`config.mk`:
```
export PLATFORM = ihp-sg13g2
export DESIGN_NAME = inst_fetch_ctrl
export DESIGN_NICKNAME = d
export VERILOG_FILES = /design/src/rtl/inst_fetch_ctrl.sv
export SDC_FILE = /design/constraint.sdc
export NUM_CORES = 1
export LEC_CHECK = 0
export BUFFER_PORTS_ARGS = -buffer_cell sg13g2_buf_2
export CORE_UTILIZATION = 44
export CTS_BUF_LIST = sg13g2_buf_16
export CTS_CLUSTER_DIAMETER = 30
export DETAILED_ROUTE_END_ITERATION = 8
export GPL_TIMING_DRIVEN = 0
export MAX_ROUTING_LAYER = Metal4
export PLACE_DENSITY = 0.86
export SETUP_SLACK_MARGIN = 0.15
export SLEW_MARGIN = 10
export SYNTH_ARGS = -nofsm -noshare
export SYNTH_HDL_FRONTEND = slang
export SYNTH_SLANG_ARGS = --single-unit
```
`constraint.sdc`:
```
create_clock -name clk -period 2.25 [get_ports clk]
set_input_delay 0.1125 -clock clk [delete_from_list [all_inputs] [get_ports clk]]
set_output_delay 0.1125 -clock clk [all_outputs]
set_load 0.03 [all_outputs]
```
`src/rtl/inst_fetch_ctrl.sv`:
```
// inst_fetch_ctrl: fetch sequencer between the PC register and imem.
// Requests at pc, holds the word for decode, paces PC updates.
//   in : clk, rst, pc, imem_ack, imem_rdata, exec_stall
//   out: pc_ena, imem_req, imem_addr, inst, inst_valid,
//        fetch_err, err_addr, inst_count
module inst_fetch_ctrl #(
  parameter int ADDR_W  = 32,
  parameter int DATA_W  = 32,
  parameter int TIMEOUT = 16,
  parameter int CNT_W   = 32
) (
  input  logic              clk,
  input  logic              rst,
  input  logic [ADDR_W-1:0] pc,
  output logic              pc_ena,
  output logic              imem_req,
  output logic [ADDR_W-1:0] imem_addr,
  input  logic              imem_ack,
  input  logic [DATA_W-1:0] imem_rdata,
  input  logic              exec_stall,
  output logic [DATA_W-1:0] inst,
  output logic              inst_valid,
  output logic              fetch_err,
  output logic [ADDR_W-1:0] err_addr,
  output logic [CNT_W-1:0]  inst_count
);

  localparam int TO_W =
    (TIMEOUT > 0) ? $clog2(TIMEOUT + 1) : 1;
  localparam logic [TO_W-1:0] TO_LAST =
    TO_W'((TIMEOUT > 0) ? TIMEOUT - 1 : 0);
  localparam logic [TO_W-1:0] TO_MAX = '1;

  typedef enum logic [1:0] {
    S_REQ,
    S_EXEC,
    S_ERR
  } state_t;

  state_t              state_q, state_d;
  logic [DATA_W-1:0]   inst_q, inst_d;
  logic                valid_q, valid_d;
  logic                err_q, err_d;
  logic [ADDR_W-1:0]   err_addr_q, err_addr_d;
  logic [CNT_W-1:0]    cnt_q, cnt_d;
  logic [TO_W-1:0]     to_q, to_d;
  logic                misaligned;
  logic                expire;

  assign imem_addr  = pc;
  assign inst       = inst_q;
  assign inst_valid = valid_q;
  assign fetch_err  = err_q;
  assign err_addr   = err_addr_q;
  assign inst_count = cnt_q;

  assign misaligned = |pc[1:0];
  // Watchdog fires on the last allowed cycle; an ack
  // in that same cycle still takes priority below.
  assign expire = (TIMEOUT != 0) && (to_q == TO_LAST);

  always_comb begin
    state_d    = state_q;
    inst_d     = inst_q;
    valid_d    = valid_q;
    err_d      = err_q;
    err_addr_d = err_addr_q;
    cnt_d      = cnt_q;
    to_d       = to_q;
    pc_ena     = 1'b0;
    imem_req   = 1'b0;
    unique case (state_q)
      S_REQ: begin
        if (misaligned) begin
          err_d      = 1'b1;
          err_addr_d = pc;
          state_d    = S_ERR;
        end else begin
          imem_req = 1'b1;
          if (imem_ack) begin
            inst_d  = imem_rdata;
            valid_d = 1'b1;
            to_d    = '0;
            state_d = S_EXEC;
          end else begin
            if (to_q != TO_MAX)
              to_d = to_q + TO_W'(1);
            if (expire) begin
              err_d      = 1'b1;
              err_addr_d = pc;
              state_d    = S_ERR;
            end
          end
        end
      end
      S_EXEC: begin
        pc_ena = !exec_stall;
        if (!exec_stall) begin
          cnt_d   = cnt_q + CNT_W'(1);
          valid_d = 1'b0;
          state_d = S_REQ;
        end
      end
      S_ERR: begin
        valid_d = 1'b0;
      end
      default: begin
        state_d = S_REQ;
      end
    endcase
    // Keep the PC and memory quiet while reset is held.
    if (rst) begin
      pc_ena   = 1'b0;
      imem_req = 1'b0;
    end
  end

  always_ff @(posedge clk or posedge rst) begin
    if (rst) begin
      state_q    <= S_REQ;
      inst_q     <= '0;
      valid_q    <= 1'b0;
      err_q      <= 1'b0;
      err_addr_q <= '0;
      cnt_q      <= '0;
      to_q       <= '0;
    end else begin
      state_q    <= state_d;
      inst_q     <= inst_d;
      valid_q    <= valid_d;
      err_q      <= err_d;
      err_addr_q <= err_addr_d;
      cnt_q      <= cnt_d;
      to_q       <= to_d;
    end
  end

endmodule

```
After elaboration in Yosys (flattened, before gate mapping)

Cells that the tools add are included.

Register bits: 105

Multiplexer cells: 22
Equality and inequality tests: 9
$add $sub $neg: 2
Bitwise logic cells: 3
Reduce and logical (&&, ||, !) cells: 12

Operators with widths:

| operator                                                                | number |
|---|---|
| 32-bit two-way mux                                                      | 3 |
| 32-bit by 1-bit adder with 32-bit output, second input constant         | 1 |
| 3-bit AND reduction                                                     | 4 |
| 1-bit two-way mux                                                       | 11 |
| 5-bit two-way mux                                                       | 2 |
| 2-bit two-way mux                                                       | 4 |
| 2-bit inequality test, second input constant                            | 3 |
| 2-bit one-hot mux with 3 select lines                                   | 1 |
| 5-bit by 1-bit adder with 5-bit output, second input constant           | 1 |
| 5-bit by 4-bit equality test with 1-bit output, second input constant   | 1 |
| 5-bit inequality test, second input constant                            | 1 |
| 4-bit inequality test, second input constant                            | 1 |
| 4-bit AND reduction                                                     | 1 |
| 2-bit nonzero test                                                      | 2 |
| 1-bit inverter                                                          | 3 |
| 1-bit one-hot mux with 3 select lines                                   | 1 |
| 3-bit nonzero test                                                      | 1 |
| 2-bit by 1-bit equality test with 1-bit output, second input constant   | 1 |
| 2-bit equality test, second input constant                              | 1 |
| 2-bit logical NOT                                                       | 1 |
| 2-bit by 1-bit inequality test with 1-bit output, second input constant | 1 |
| 2-bit AND reduction                                                     | 1 |
| 2-bit OR reduction                                                      | 1 |
| 1-bit logical NOT                                                       | 1 |

Longest topological paths before layout

Gate-level depths: netlist of run 1.

Depth after elaboration: 5
Depth in mapped cells: 7

Worst setup path before layout of run 1

OpenSTA, ideal clock, no wires.

Path type: input to output
Start: input port rst
End: output port imem_req
Arrival time: 2.033 ns
Stages on the path: 2
Slack: 0.105 ns
Data required time: 2.138 ns
Buffers on the path: 0
Cells stage by stage: inv_1 and2_1

Longest elaborated chain between the ends: 1

Ends and longest elaborated chain:

| element            | RTL line | RTL |
|---|---|---|
| start: declaration | 13       | `input logic rst,` |
| 1-bit two-way mux  | 112      | `if (rst) begin` |
| end: declaration   | 16       | `output logic imem_req,` |

No other way between the ends.

Worst setup path in the final report of run 1

Start: register state_q[0]
End: register inst_q[25], in the netlist inst[25]

Longest elaborated chain between the ends: 2

Ends and longest elaborated chain:

| element                       | RTL line | RTL |
|---|---|---|
| start: declaration            | 40       | `state_t state_q, state_d;` |
| start signal: assignment      | 128      | `state_q <= state_d;` |
| 2-bit logical NOT             | 72       | `unique case (state_q)` |
| 3-bit AND reduction (no line) | --       |  |
| end signal: assignment        | 129      | `inst_q <= inst_d;` |
| end: declaration              | 41       | `logic [DATA_W-1:0] inst_q, inst_d;` |

No other way between the ends.
A chain may end at the register's enable or synchronous reset.

==> flow_summary.toml, run 1 <==
[sta]
setup_viol = 0
tightest_slew_ps = 395.7
fin_crit_sh_pct = 67.53
maxSlewHeadroom_pct = 84.22
drv_fanout = 1
period_minus_slack_ps = 1519
fmax_mhz = 658.2
tns_ps = 0
report.final.slew_viol_count = 0
fin_worst_skew_ps = 3.016
hold_viol = 0
rsz0062_at_grt = "false"

[final_layout]
area_growth_syn_to_layout_pct = 35.35
postLayoutCellArea_sq_mm = 0.01074
drive_above_1_share_pct = 38.25
most-common-layout-cells = "buf_2 (203), dfrbpq_1 (105), mux2_1 (65), buf_1 (64), xnor2_1 (27)"
fin_util_pct = 60.61
diodes = 0
final_common_cell = "buf_2"
fin_nets = 646

[placement]
portBuffers = 199
gp_congestion = 0.7475
post_dp_cell_area_sq_mm = 0.009930
dpl.hpwl_mm = 14.04

[synth]
synth_warnings = 1
synth_area_leaders = "dfrbpq_1 (65%), mux2_1 (15%), xnor2_1 (4.9%)"
syn_inst = 334
syn_area_per_cell_sq_um = 23.76
synth_seq_area_share_pct = 64.83
synth_top_cell_by_area = "dfrbpq_1"
synth_area_sq_mm = 0.007934
yosysTopAreaCellShare_pct = 64.83
ys_ff_latch = 105
syn_nets = 402
synth_cell_types = 25

[clock_tree]
cts_resized = 0
cts_buffers = 17
cts.sinks = 105
tritoncts = "built"
cts.reportedPaths.clkPinSlew_ps = 20
clockRootBuffer = "buf_16"
cts_setup_buffers = 0
h-tree-depth = 4
cts_buffer_depth = 2
ctsHoldBuffers = 0
clk_latency_ps = 210

[pwr]
p_sw_w = 0.0007505
p_int_w = 0.003866
peakVddDrop_uv = 3513
comb_power_share_pct = 7.1
power_density_mw_per_mm2 = 429.9
swShare_pct = 16.25
p_seq_share_pct = 57.6
power.leakage_nw = 527.6
finalPower_w = 0.004617
power_frac_clock_pct = 35.3

[detailed_routing]
vias_per_cell = 5.376
num_vias = 3134
drc = 0
drtPass1Iterations = 4
wire_per_inst_microns = 29.14
ant_nets = 0
drt_iter0_markers = 128
wl_mm = 16.99

[floorplan]
num_tap_cells = 0
core_area_sq_mm = 0.01772
num_io_pins = 200
fp-row-count = 35
initial_core_util_pct = 44.78
die_area_sq_mm = 0.02866
fp.dieH_microns = 169.3
fp.dieW_microns = 169.3

[critical_path]
worstPathCellList = "nor2_1, nand3_1, buf_1, buf_1, buf_1, buf_1, mux2_1"
critPathLaunchType = "flip-flop"
crit_type = "reg -> reg"
crit_arrival_ps = 1610
crit_family = "buffers and inverters"
path_max_fanout = 8
cp_slowest_stage_delay_ps = 260
crit_required_ps = 2340
crit_buf_inv = 4
cp_slowest_cell = "dfrbpq_1"
cp-end-kind = "flip-flop"
cpMostUsedCell = "buf_1"

[grt]
grt_pass1_wl_mm = 25.81
first_global_vias = 3507
grt_use_total_pct = 11.13
grt_max_degree = 17
antenna_found_initial = 0
grt.overflow.total = 0

[run_status]
outcome = "finished, violations left"
failed_checks = "fanout limit"

[hold_path]
hold_class = "in -> reg"

[flow_run]
drv_cap = 0
==> state kept, by name (all words and copies together), names as in the netlist <==
name,count
to_q,5
state_q,2
inst_count,32
err_addr,32
inst,32
inst_valid,1
fetch_err,1
==> Yosys cell counts <==
library cell / number
a21o_1: 1
a21oi_1: 4
a22oi_1: 1
and2_1: 11
and3_1: 6
and4_1: 1
buf_1: 38
buf_2: 4
dfrbpq_1: 105
inv_1: 6
mux2_1: 65
nand2_1: 11
nand2b_1: 2
nand3_1: 17
nand3b_1: 2
nand4_1: 8
nor2_1: 12
nor2b_1: 1
nor3_2: 1
nor4_1: 1
nor4_2: 1
o21ai_1: 1
or2_1: 2
xnor2_1: 27
xor2_1: 6
==> per-layer routing <==
metal	vias to the layer above	track usage, %	wire length [microns]
Metal4	0	0	55
Metal2	1430	20.98	9934
Metal3	14	12.12	6997
Metal5	-	-	0
Metal1	1690	-	-
==> power groups by stage <==
stage,sequential [W],combinational [W],clock (W)
after floorplan,0.00275,0.0000987,0
after CTS,0.00266,0.000331,0.00165
after detailed placement,0.00268,0.000330,0
after global placement,0.00268,0.000314,0
final,0.00266,0.000327,0.00163
after global routing,0.00267,0.000346,0.00172
==> metrics by stage <==
step,std cells,worst slack (ps),hold WS (ps)
4_1_cts,583,681.6,75.62
6_report,583,730.7,93.30
5_1_grt,583,555.8,71.76
3_3_place_gp,533,559.0,269.7
2_1_floorplan,334,933.4,231.1
3_5_place_dp,559,682.1,276.0
==> cell type report <==
class / count / area (sq um)
inverter: 6 / 34.47
fill: 851 / 6978
clock inverter: 7 / 38.10
buffer: 42 / 312.1
multi-input combinational: 181 / 2446
sequential: 105 / 5144
timing repair buffer: 225 / 1994
clock buffer: 17 / 771.1
==> worst paths after layout <==
check / start / end / slack (ps) / depth (start not counted)
max: state_q[0] / inst[25] / 730 / 7
min reg2reg: inst_count[31] / inst_count[31] / 280 / 1
max reg2reg: state_q[0] / inst[25] / 730 / 7
max in group asynchronous: rst / inst[1] / 1270 / 6
min in group asynchronous: rst / inst_count[9] / 380 / 4
min: imem_rdata[4] / inst[4] / 90 / 2
==> kinds of logic (layout without fill, tap and decap cells) <==
| logic type | Yosys count | count (layout) | synth area share, % |
|---|---|---|---|
| compound gates | 7 | 7 | 0.8685 |
| flops | 105 | 105 | 64.83 |
| simple gates | 76 | 76 | 9.056 |
| buf+inv | 48 | 297 | 4.345 |
| mux | 65 | 65 | 14.86 |
| xor+xnor | 33 | 33 | 6.037 |
==> worst register-to-register path: stages (launching register included) <==
cell and delay, ps:
dfrbpq_1 260, nor2_1 100, nand3_1 60, buf_1 120, buf_1 230, buf_1 180
buf_1 230, mux2_1 220
(Power assumes the default switching activity.)
==> inputs of run 2 (changes only) <==
- CORE_UTILIZATION: 44 -> 49
- PLACE_DENSITY: 0.86 -> 0.9
- clock period: 2.25 -> 1.48 ns (I/O delays scaled with it)
==> flow_summary.toml, run 2 (synthesis results as in run 1) <==
[clock_tree]
clockRootBuffer = "buf_16"
tritoncts = "built"
cts.reportedPaths.clkPinSlew_ps = 30
ctsHoldBuffers = 0
cts.sinks = 105
h-tree-depth = 4
cts_buffers = 17
cts_buffer_depth = 2
clk_latency_ps = 220

[floorplan]
die_area_sq_mm = 0.02633
initial_core_util_pct = 50.20
num_tap_cells = 0
fp.dieW_microns = 162.3
num_io_pins = 200
core_area_sq_mm = 0.01581
fp-row-count = 33
fp.dieH_microns = 162.3

[pwr]
power.leakage_nw = 399.4
power_density_mw_per_mm2 = 641.7
peakVddDrop_uv = 32640

[critical_path]
cp-end-kind = "flip-flop"
path_max_fanout = 8
crit_required_ps = 1580
crit_arrival_ps = 1350
crit_cells = 7
critPathLaunchType = "flip-flop"
crit_start = "state_q[0]"
cp_slowest_cell = "dfrbpq_2"
crit_family = "simple AND/OR/NAND/NOR gates"
cp_slowest_stage_delay_ps = 220
r2r_cells = 7
worstPathCellList = "and2_2, nand3_1, nor3_2, buf_2, buf_4, nand4_1, xnor2_1"
crit_type = "reg -> reg"
reg2reg_from = "state_q[0]"
crit_buf_inv = 2

[sta]
fmax_mhz = 797.8
fin_crit_sh_pct = 84.69
maxSlewHeadroom_pct = 82.92
drv_fanout = 1
tightest_slew_ps = 428.2
setup_viol = 0
fin_worst_skew_ps = 9.727
rsz0062_at_grt = "true"
finalWorstSetupSlack_ps = 226.6
report.final.slew_viol_count = 0
tns_ps = 0
period_minus_slack_ps = 1253
hold_viol = 0

[final_layout]
stdcell_count = 597
most-common-layout-cells = "buf_2 (208), dfrbpq_1 (98), buf_1 (66), mux2_1 (65), xnor2_1 (27)"
final_common_cell = "buf_2"
fin_nets = 660
fin_util_pct = 69.25
diodes = 0
postLayoutCellArea_sq_mm = 0.01095
n_fill_cell = 675
drive_above_1_share_pct = 40.87
area_growth_syn_to_layout_pct = 37.96

[hold_path]
hold_start = "imem_rdata[10]"
whs_path_depth = 2
hold_class = "in -> reg"

[detailed_routing]
vias_per_cell = 5.350
wire_per_inst_microns = 29.12
drtPass1Iterations = 4
ant_nets = 0
drc = 0
wl_mm = 17.38
drt_iter0_markers = 113
num_vias = 3194

[placement]
gp_congestion = 0.7165
post-place-ws_ps = -60.95
dp_cells = 559
dpl.hpwl_mm = 14.01
portBuffers = 199
post_dp_cell_area_sq_mm = 0.009930

[grt]
first_global_vias = 3541
antenna_found_initial = 0
grt.overflow.total = 0
grt_pass1_wl_mm = 26.07
grt_max_degree = 17
grt_use_total_pct = 12.23

[flow_run]
drv_cap = 0

[run_status]
outcome = "finished, violations left"
failed_checks = "fanout limit"
-- run 2: per-layer routing --
metal   global-route usage (%)  vias up  wire length [microns]
Metal5                       -        -                      0
Metal4                       0        0                     51
Metal3                   12.98       16                   7217
Metal2                   23.48     1471                  10110
Metal1                       -     1707                      -
-- run 2: cell type report --
| type | count | area, sq um | area share (%) |
|---|---|---|---|
| Sequential cell | 105 | 5157 | 47.11 |
| Inverter | 6 | 34.47 | 0.3149 |
| Buffer | 42 | 328.4 | 3.000 |
| Clock inverter | 7 | 38.10 | 0.3481 |
| Multi-Input combinational cell | 181 | 2451 | 22.39 |
| Timing Repair Buffer | 239 | 2166 | 19.79 |
| Clock buffer | 17 | 771.1 | 7.045 |
-- run 2: worst paths after layout --
check / endpoint / slack (ps)
setup reg to reg: inst_count[19] / 230
setup / recovery: inst_count[19] / 230
hold reg to reg: inst_count[31] / 280
hold / removal: inst[10] / 50
max in group asynchronous: err_addr[9] / 530
min in group asynchronous: inst[30] / 340
-- run 2: metrics by stage --
stage          power (W)  hold slack, ps
5_1_grt         0.007199           21.14
4_1_cts         0.007061           37.35
2_1_floorplan   0.004334           192.6
3_5_place_dp    0.004574           267.4
3_3_place_gp    0.004554           266.2
6_report        0.007024           51.51
-- run 2: power breakdown --
part	switching, W	internal, W	total, W
clock network	0.000810	0.00167	0.00248
registers	0.0000424	0.00400	0.00405
logic	0.000292	0.000204	0.000497
-- run 2: worst register-to-register path, stage by stage, from the launching register on --
cell      delay (ps)
dfrbpq_2         220
and2_2           140
nand3_1          130
nor3_2           160
buf_2            130
buf_4            120
nand4_1          130
xnor2_1          120
-- run 2: what timing repair did --
item	CTS	global route
gates resized for setup	12	17
pin swaps	5	10
endpoints found under the setup margin	58	61
setup buffers	5	9
==> inputs of run 3 (changes only) <==
- clock period: 1.48 -> 1.3 ns (I/O delays scaled with it)
==> flow_summary.toml, run 3 (synthesis results as in run 1) <==
[detailed_routing]
ant_nets = 0
wl_metal3_mm = 7.345
drtPass1Iterations = 4
metal4_length_microns = 406
wire_per_inst_microns = 29.46
num_vias = 3537
top_layer = "Metal4"
wl_mm = 19.18
wl_metal2_mm = 11.43
drc = 0
drt_iter0_markers = 189
vias_per_cell = 5.433

[sta]
drv_fanout = 1
fin_worst_skew_ps = 7.563
fin_crit_sh_pct = 102.9
rsz0062_at_grt = "true"
fmax_mhz = 747.4
maxSlewHeadroom_pct = 82.58
period_minus_slack_ps = 1338
hold_viol = 0
report.final.slew_viol_count = 0
setup_viol = 1
finalWorstSetupSlack_ps = -37.89
tightest_slew_ps = 436.9
tns_ps = -37.89

[critical_path]
crit_required_ps = 1390
cpMostUsedCell = "buf_2"
crit_type = "reg -> reg"
crit_arrival_ps = 1420
path_max_fanout = 3
worstPathCellList = "nand3_1, o21ai_1, buf_1, buf_1, buf_1, buf_2, buf_2, buf_2, buf_2, buf_2, buf_2, nor2_2, nor2_2"
cp_slowest_cell = "dfrbpq_2"
r2r_cells = 13
cp_slowest_stage_delay_ps = 190
timing.rr.end = "state_q[1]"
cp-end-kind = "flip-flop"
reg2reg_from = "to_q[1]"
r2r_slack_ps = -40
critPathLaunchType = "flip-flop"

[clock_tree]
cts_buffer_depth = 2
clk_latency_ps = 210
clockRootBuffer = "buf_16"
cts.sinks = 105
tritoncts = "built"
cts.reportedPaths.clkPinSlew_ps = 30
h-tree-depth = 4
cts_buffers = 17

[floorplan]
num_tap_cells = 0
num_io_pins = 200
initial_core_util_pct = 50.20
fp-row-count = 33
fp.dieW_microns = 162.3
die_area_sq_mm = 0.02633
core_area_sq_mm = 0.01581
fp.dieH_microns = 162.3

[final_layout]
stdcell_count = 651
drive_above_1_share_pct = 43.01
most-common-layout-cells = "buf_2 (217), buf_1 (95), dfrbpq_1 (88), mux2_1 (65), xnor2_1 (27)"
final_common_cell = "buf_2"
fin_nets = 706
diodes = 0
area_growth_syn_to_layout_pct = 46.86
postLayoutCellArea_sq_mm = 0.01165

[hold_path]
hold_class = "in -> reg"
hold_path_end = "inst[9]"
hold_start = "imem_rdata[9]"
whs_path_depth = 2

[grt]
grt_max_degree = 17
grt_use_total_pct = 13.10
grt.overflow.total = 0
first_global_vias = 3707
antenna_found_initial = 0
grt_pass1_wl_mm = 27.68

[flow_run]
drv_cap = 0

[placement]
post-place-ws_ps = -225.4
dp_cells = 557
dpl.hpwl_mm = 14.23
portBuffers = 199
gp_congestion = 0.7211
post_dp_cell_area_sq_mm = 0.009937

[pwr]
power.leakage_nw = 367.9
peakVddDrop_uv = 32190
power_density_mw_per_mm2 = 693.2

[run_status]
failed_checks = "fanout limit, setup timing"
outcome = "finished, violations left"
==> run 3: cell types whose count changed in the layout (fill, tap and decap cells not counted), moves of 4 or more <==
| cell | previous run | this run |
|---|---|---|
| buf_2 | 208 | 217 |
| buf_16 | 17 | 23 |
| inv_1 | 12 | 20 |
| buf_1 | 66 | 95 |
| nand2_1 | 11 | 7 |
| dfrbpq_2 | 7 | 17 |
| nand2_2 | 0 | 4 |
| dfrbpq_1 | 98 | 88 |
==> run 3: worst max-delay path by stage <==
stage	from	to	slack [ps]	cells past startpoint
2_1_floorplan	inst_count[7]	inst_count[25]	100	5
3_3_place_gp	state_q[1]	inst_count[25]	-50	5
5_1_grt	to_q[1]	state_q[1]	-90	13
3_5_place_dp	state_q[0]	inst[31]	-230	7
6_report	to_q[1]	state_q[1]	-40	13
4_1_cts	state_q[0]	inst_count[24]	110	7
==> run 3: per-layer routing <==
layer / vias to the layer above / track usage (%)
Metal5: - / -
Metal4: 0 / 0
Metal3: 63 / 12.96
Metal2: 1659 / 26.38
Metal1: 1815 / -
==> run 3: power by group <==
part / switching [W] / internal (W)
sequential: 0.0000511 / 0.00456
clock: 0.000960 / 0.00192
combinational: 0.000344 / 0.000240
==> run 3: layout make-up <==
class / count / area (sq um)
clock inverter: 15 / 81.65
fill: 652 / 4155
multi-input combinational: 181 / 2480
buffer: 42 / 442.7
timing repair buffer: 285 / 2664
inverter: 6 / 38.10
sequential: 105 / 5175
clock buffer: 17 / 771.1
==> run 3: timing repair <==
action                     in CTS  in global routing
setup endpoints to repair      81                 69
gates resized for setup        43                 29
setup buffers                  34                 28
gates cloned                    0                  0
pin swaps                      14                 15
hold buffers                    0                  0
==> run 3: per-stage QoR <==
stage	utilization [%]	hold slack, ps	power, W
global route	73.71	23.97	0.008273
finish	73.71	45.73	0.008078
global placement	61.77	256.3	0.005182
CTS	71.02	27.85	0.008091
floorplan	-	183.6	0.004932
detailed placement	62.87	260.8	0.005213
==> run 3: worst max-delay path, delay by kind of cell, from the launching register on <==
kind | cells | cell delay, ps
simple gates | 3 | 200
flops | 1 | 190
buf+inv | 9 | 670
compound gates | 1 | 150
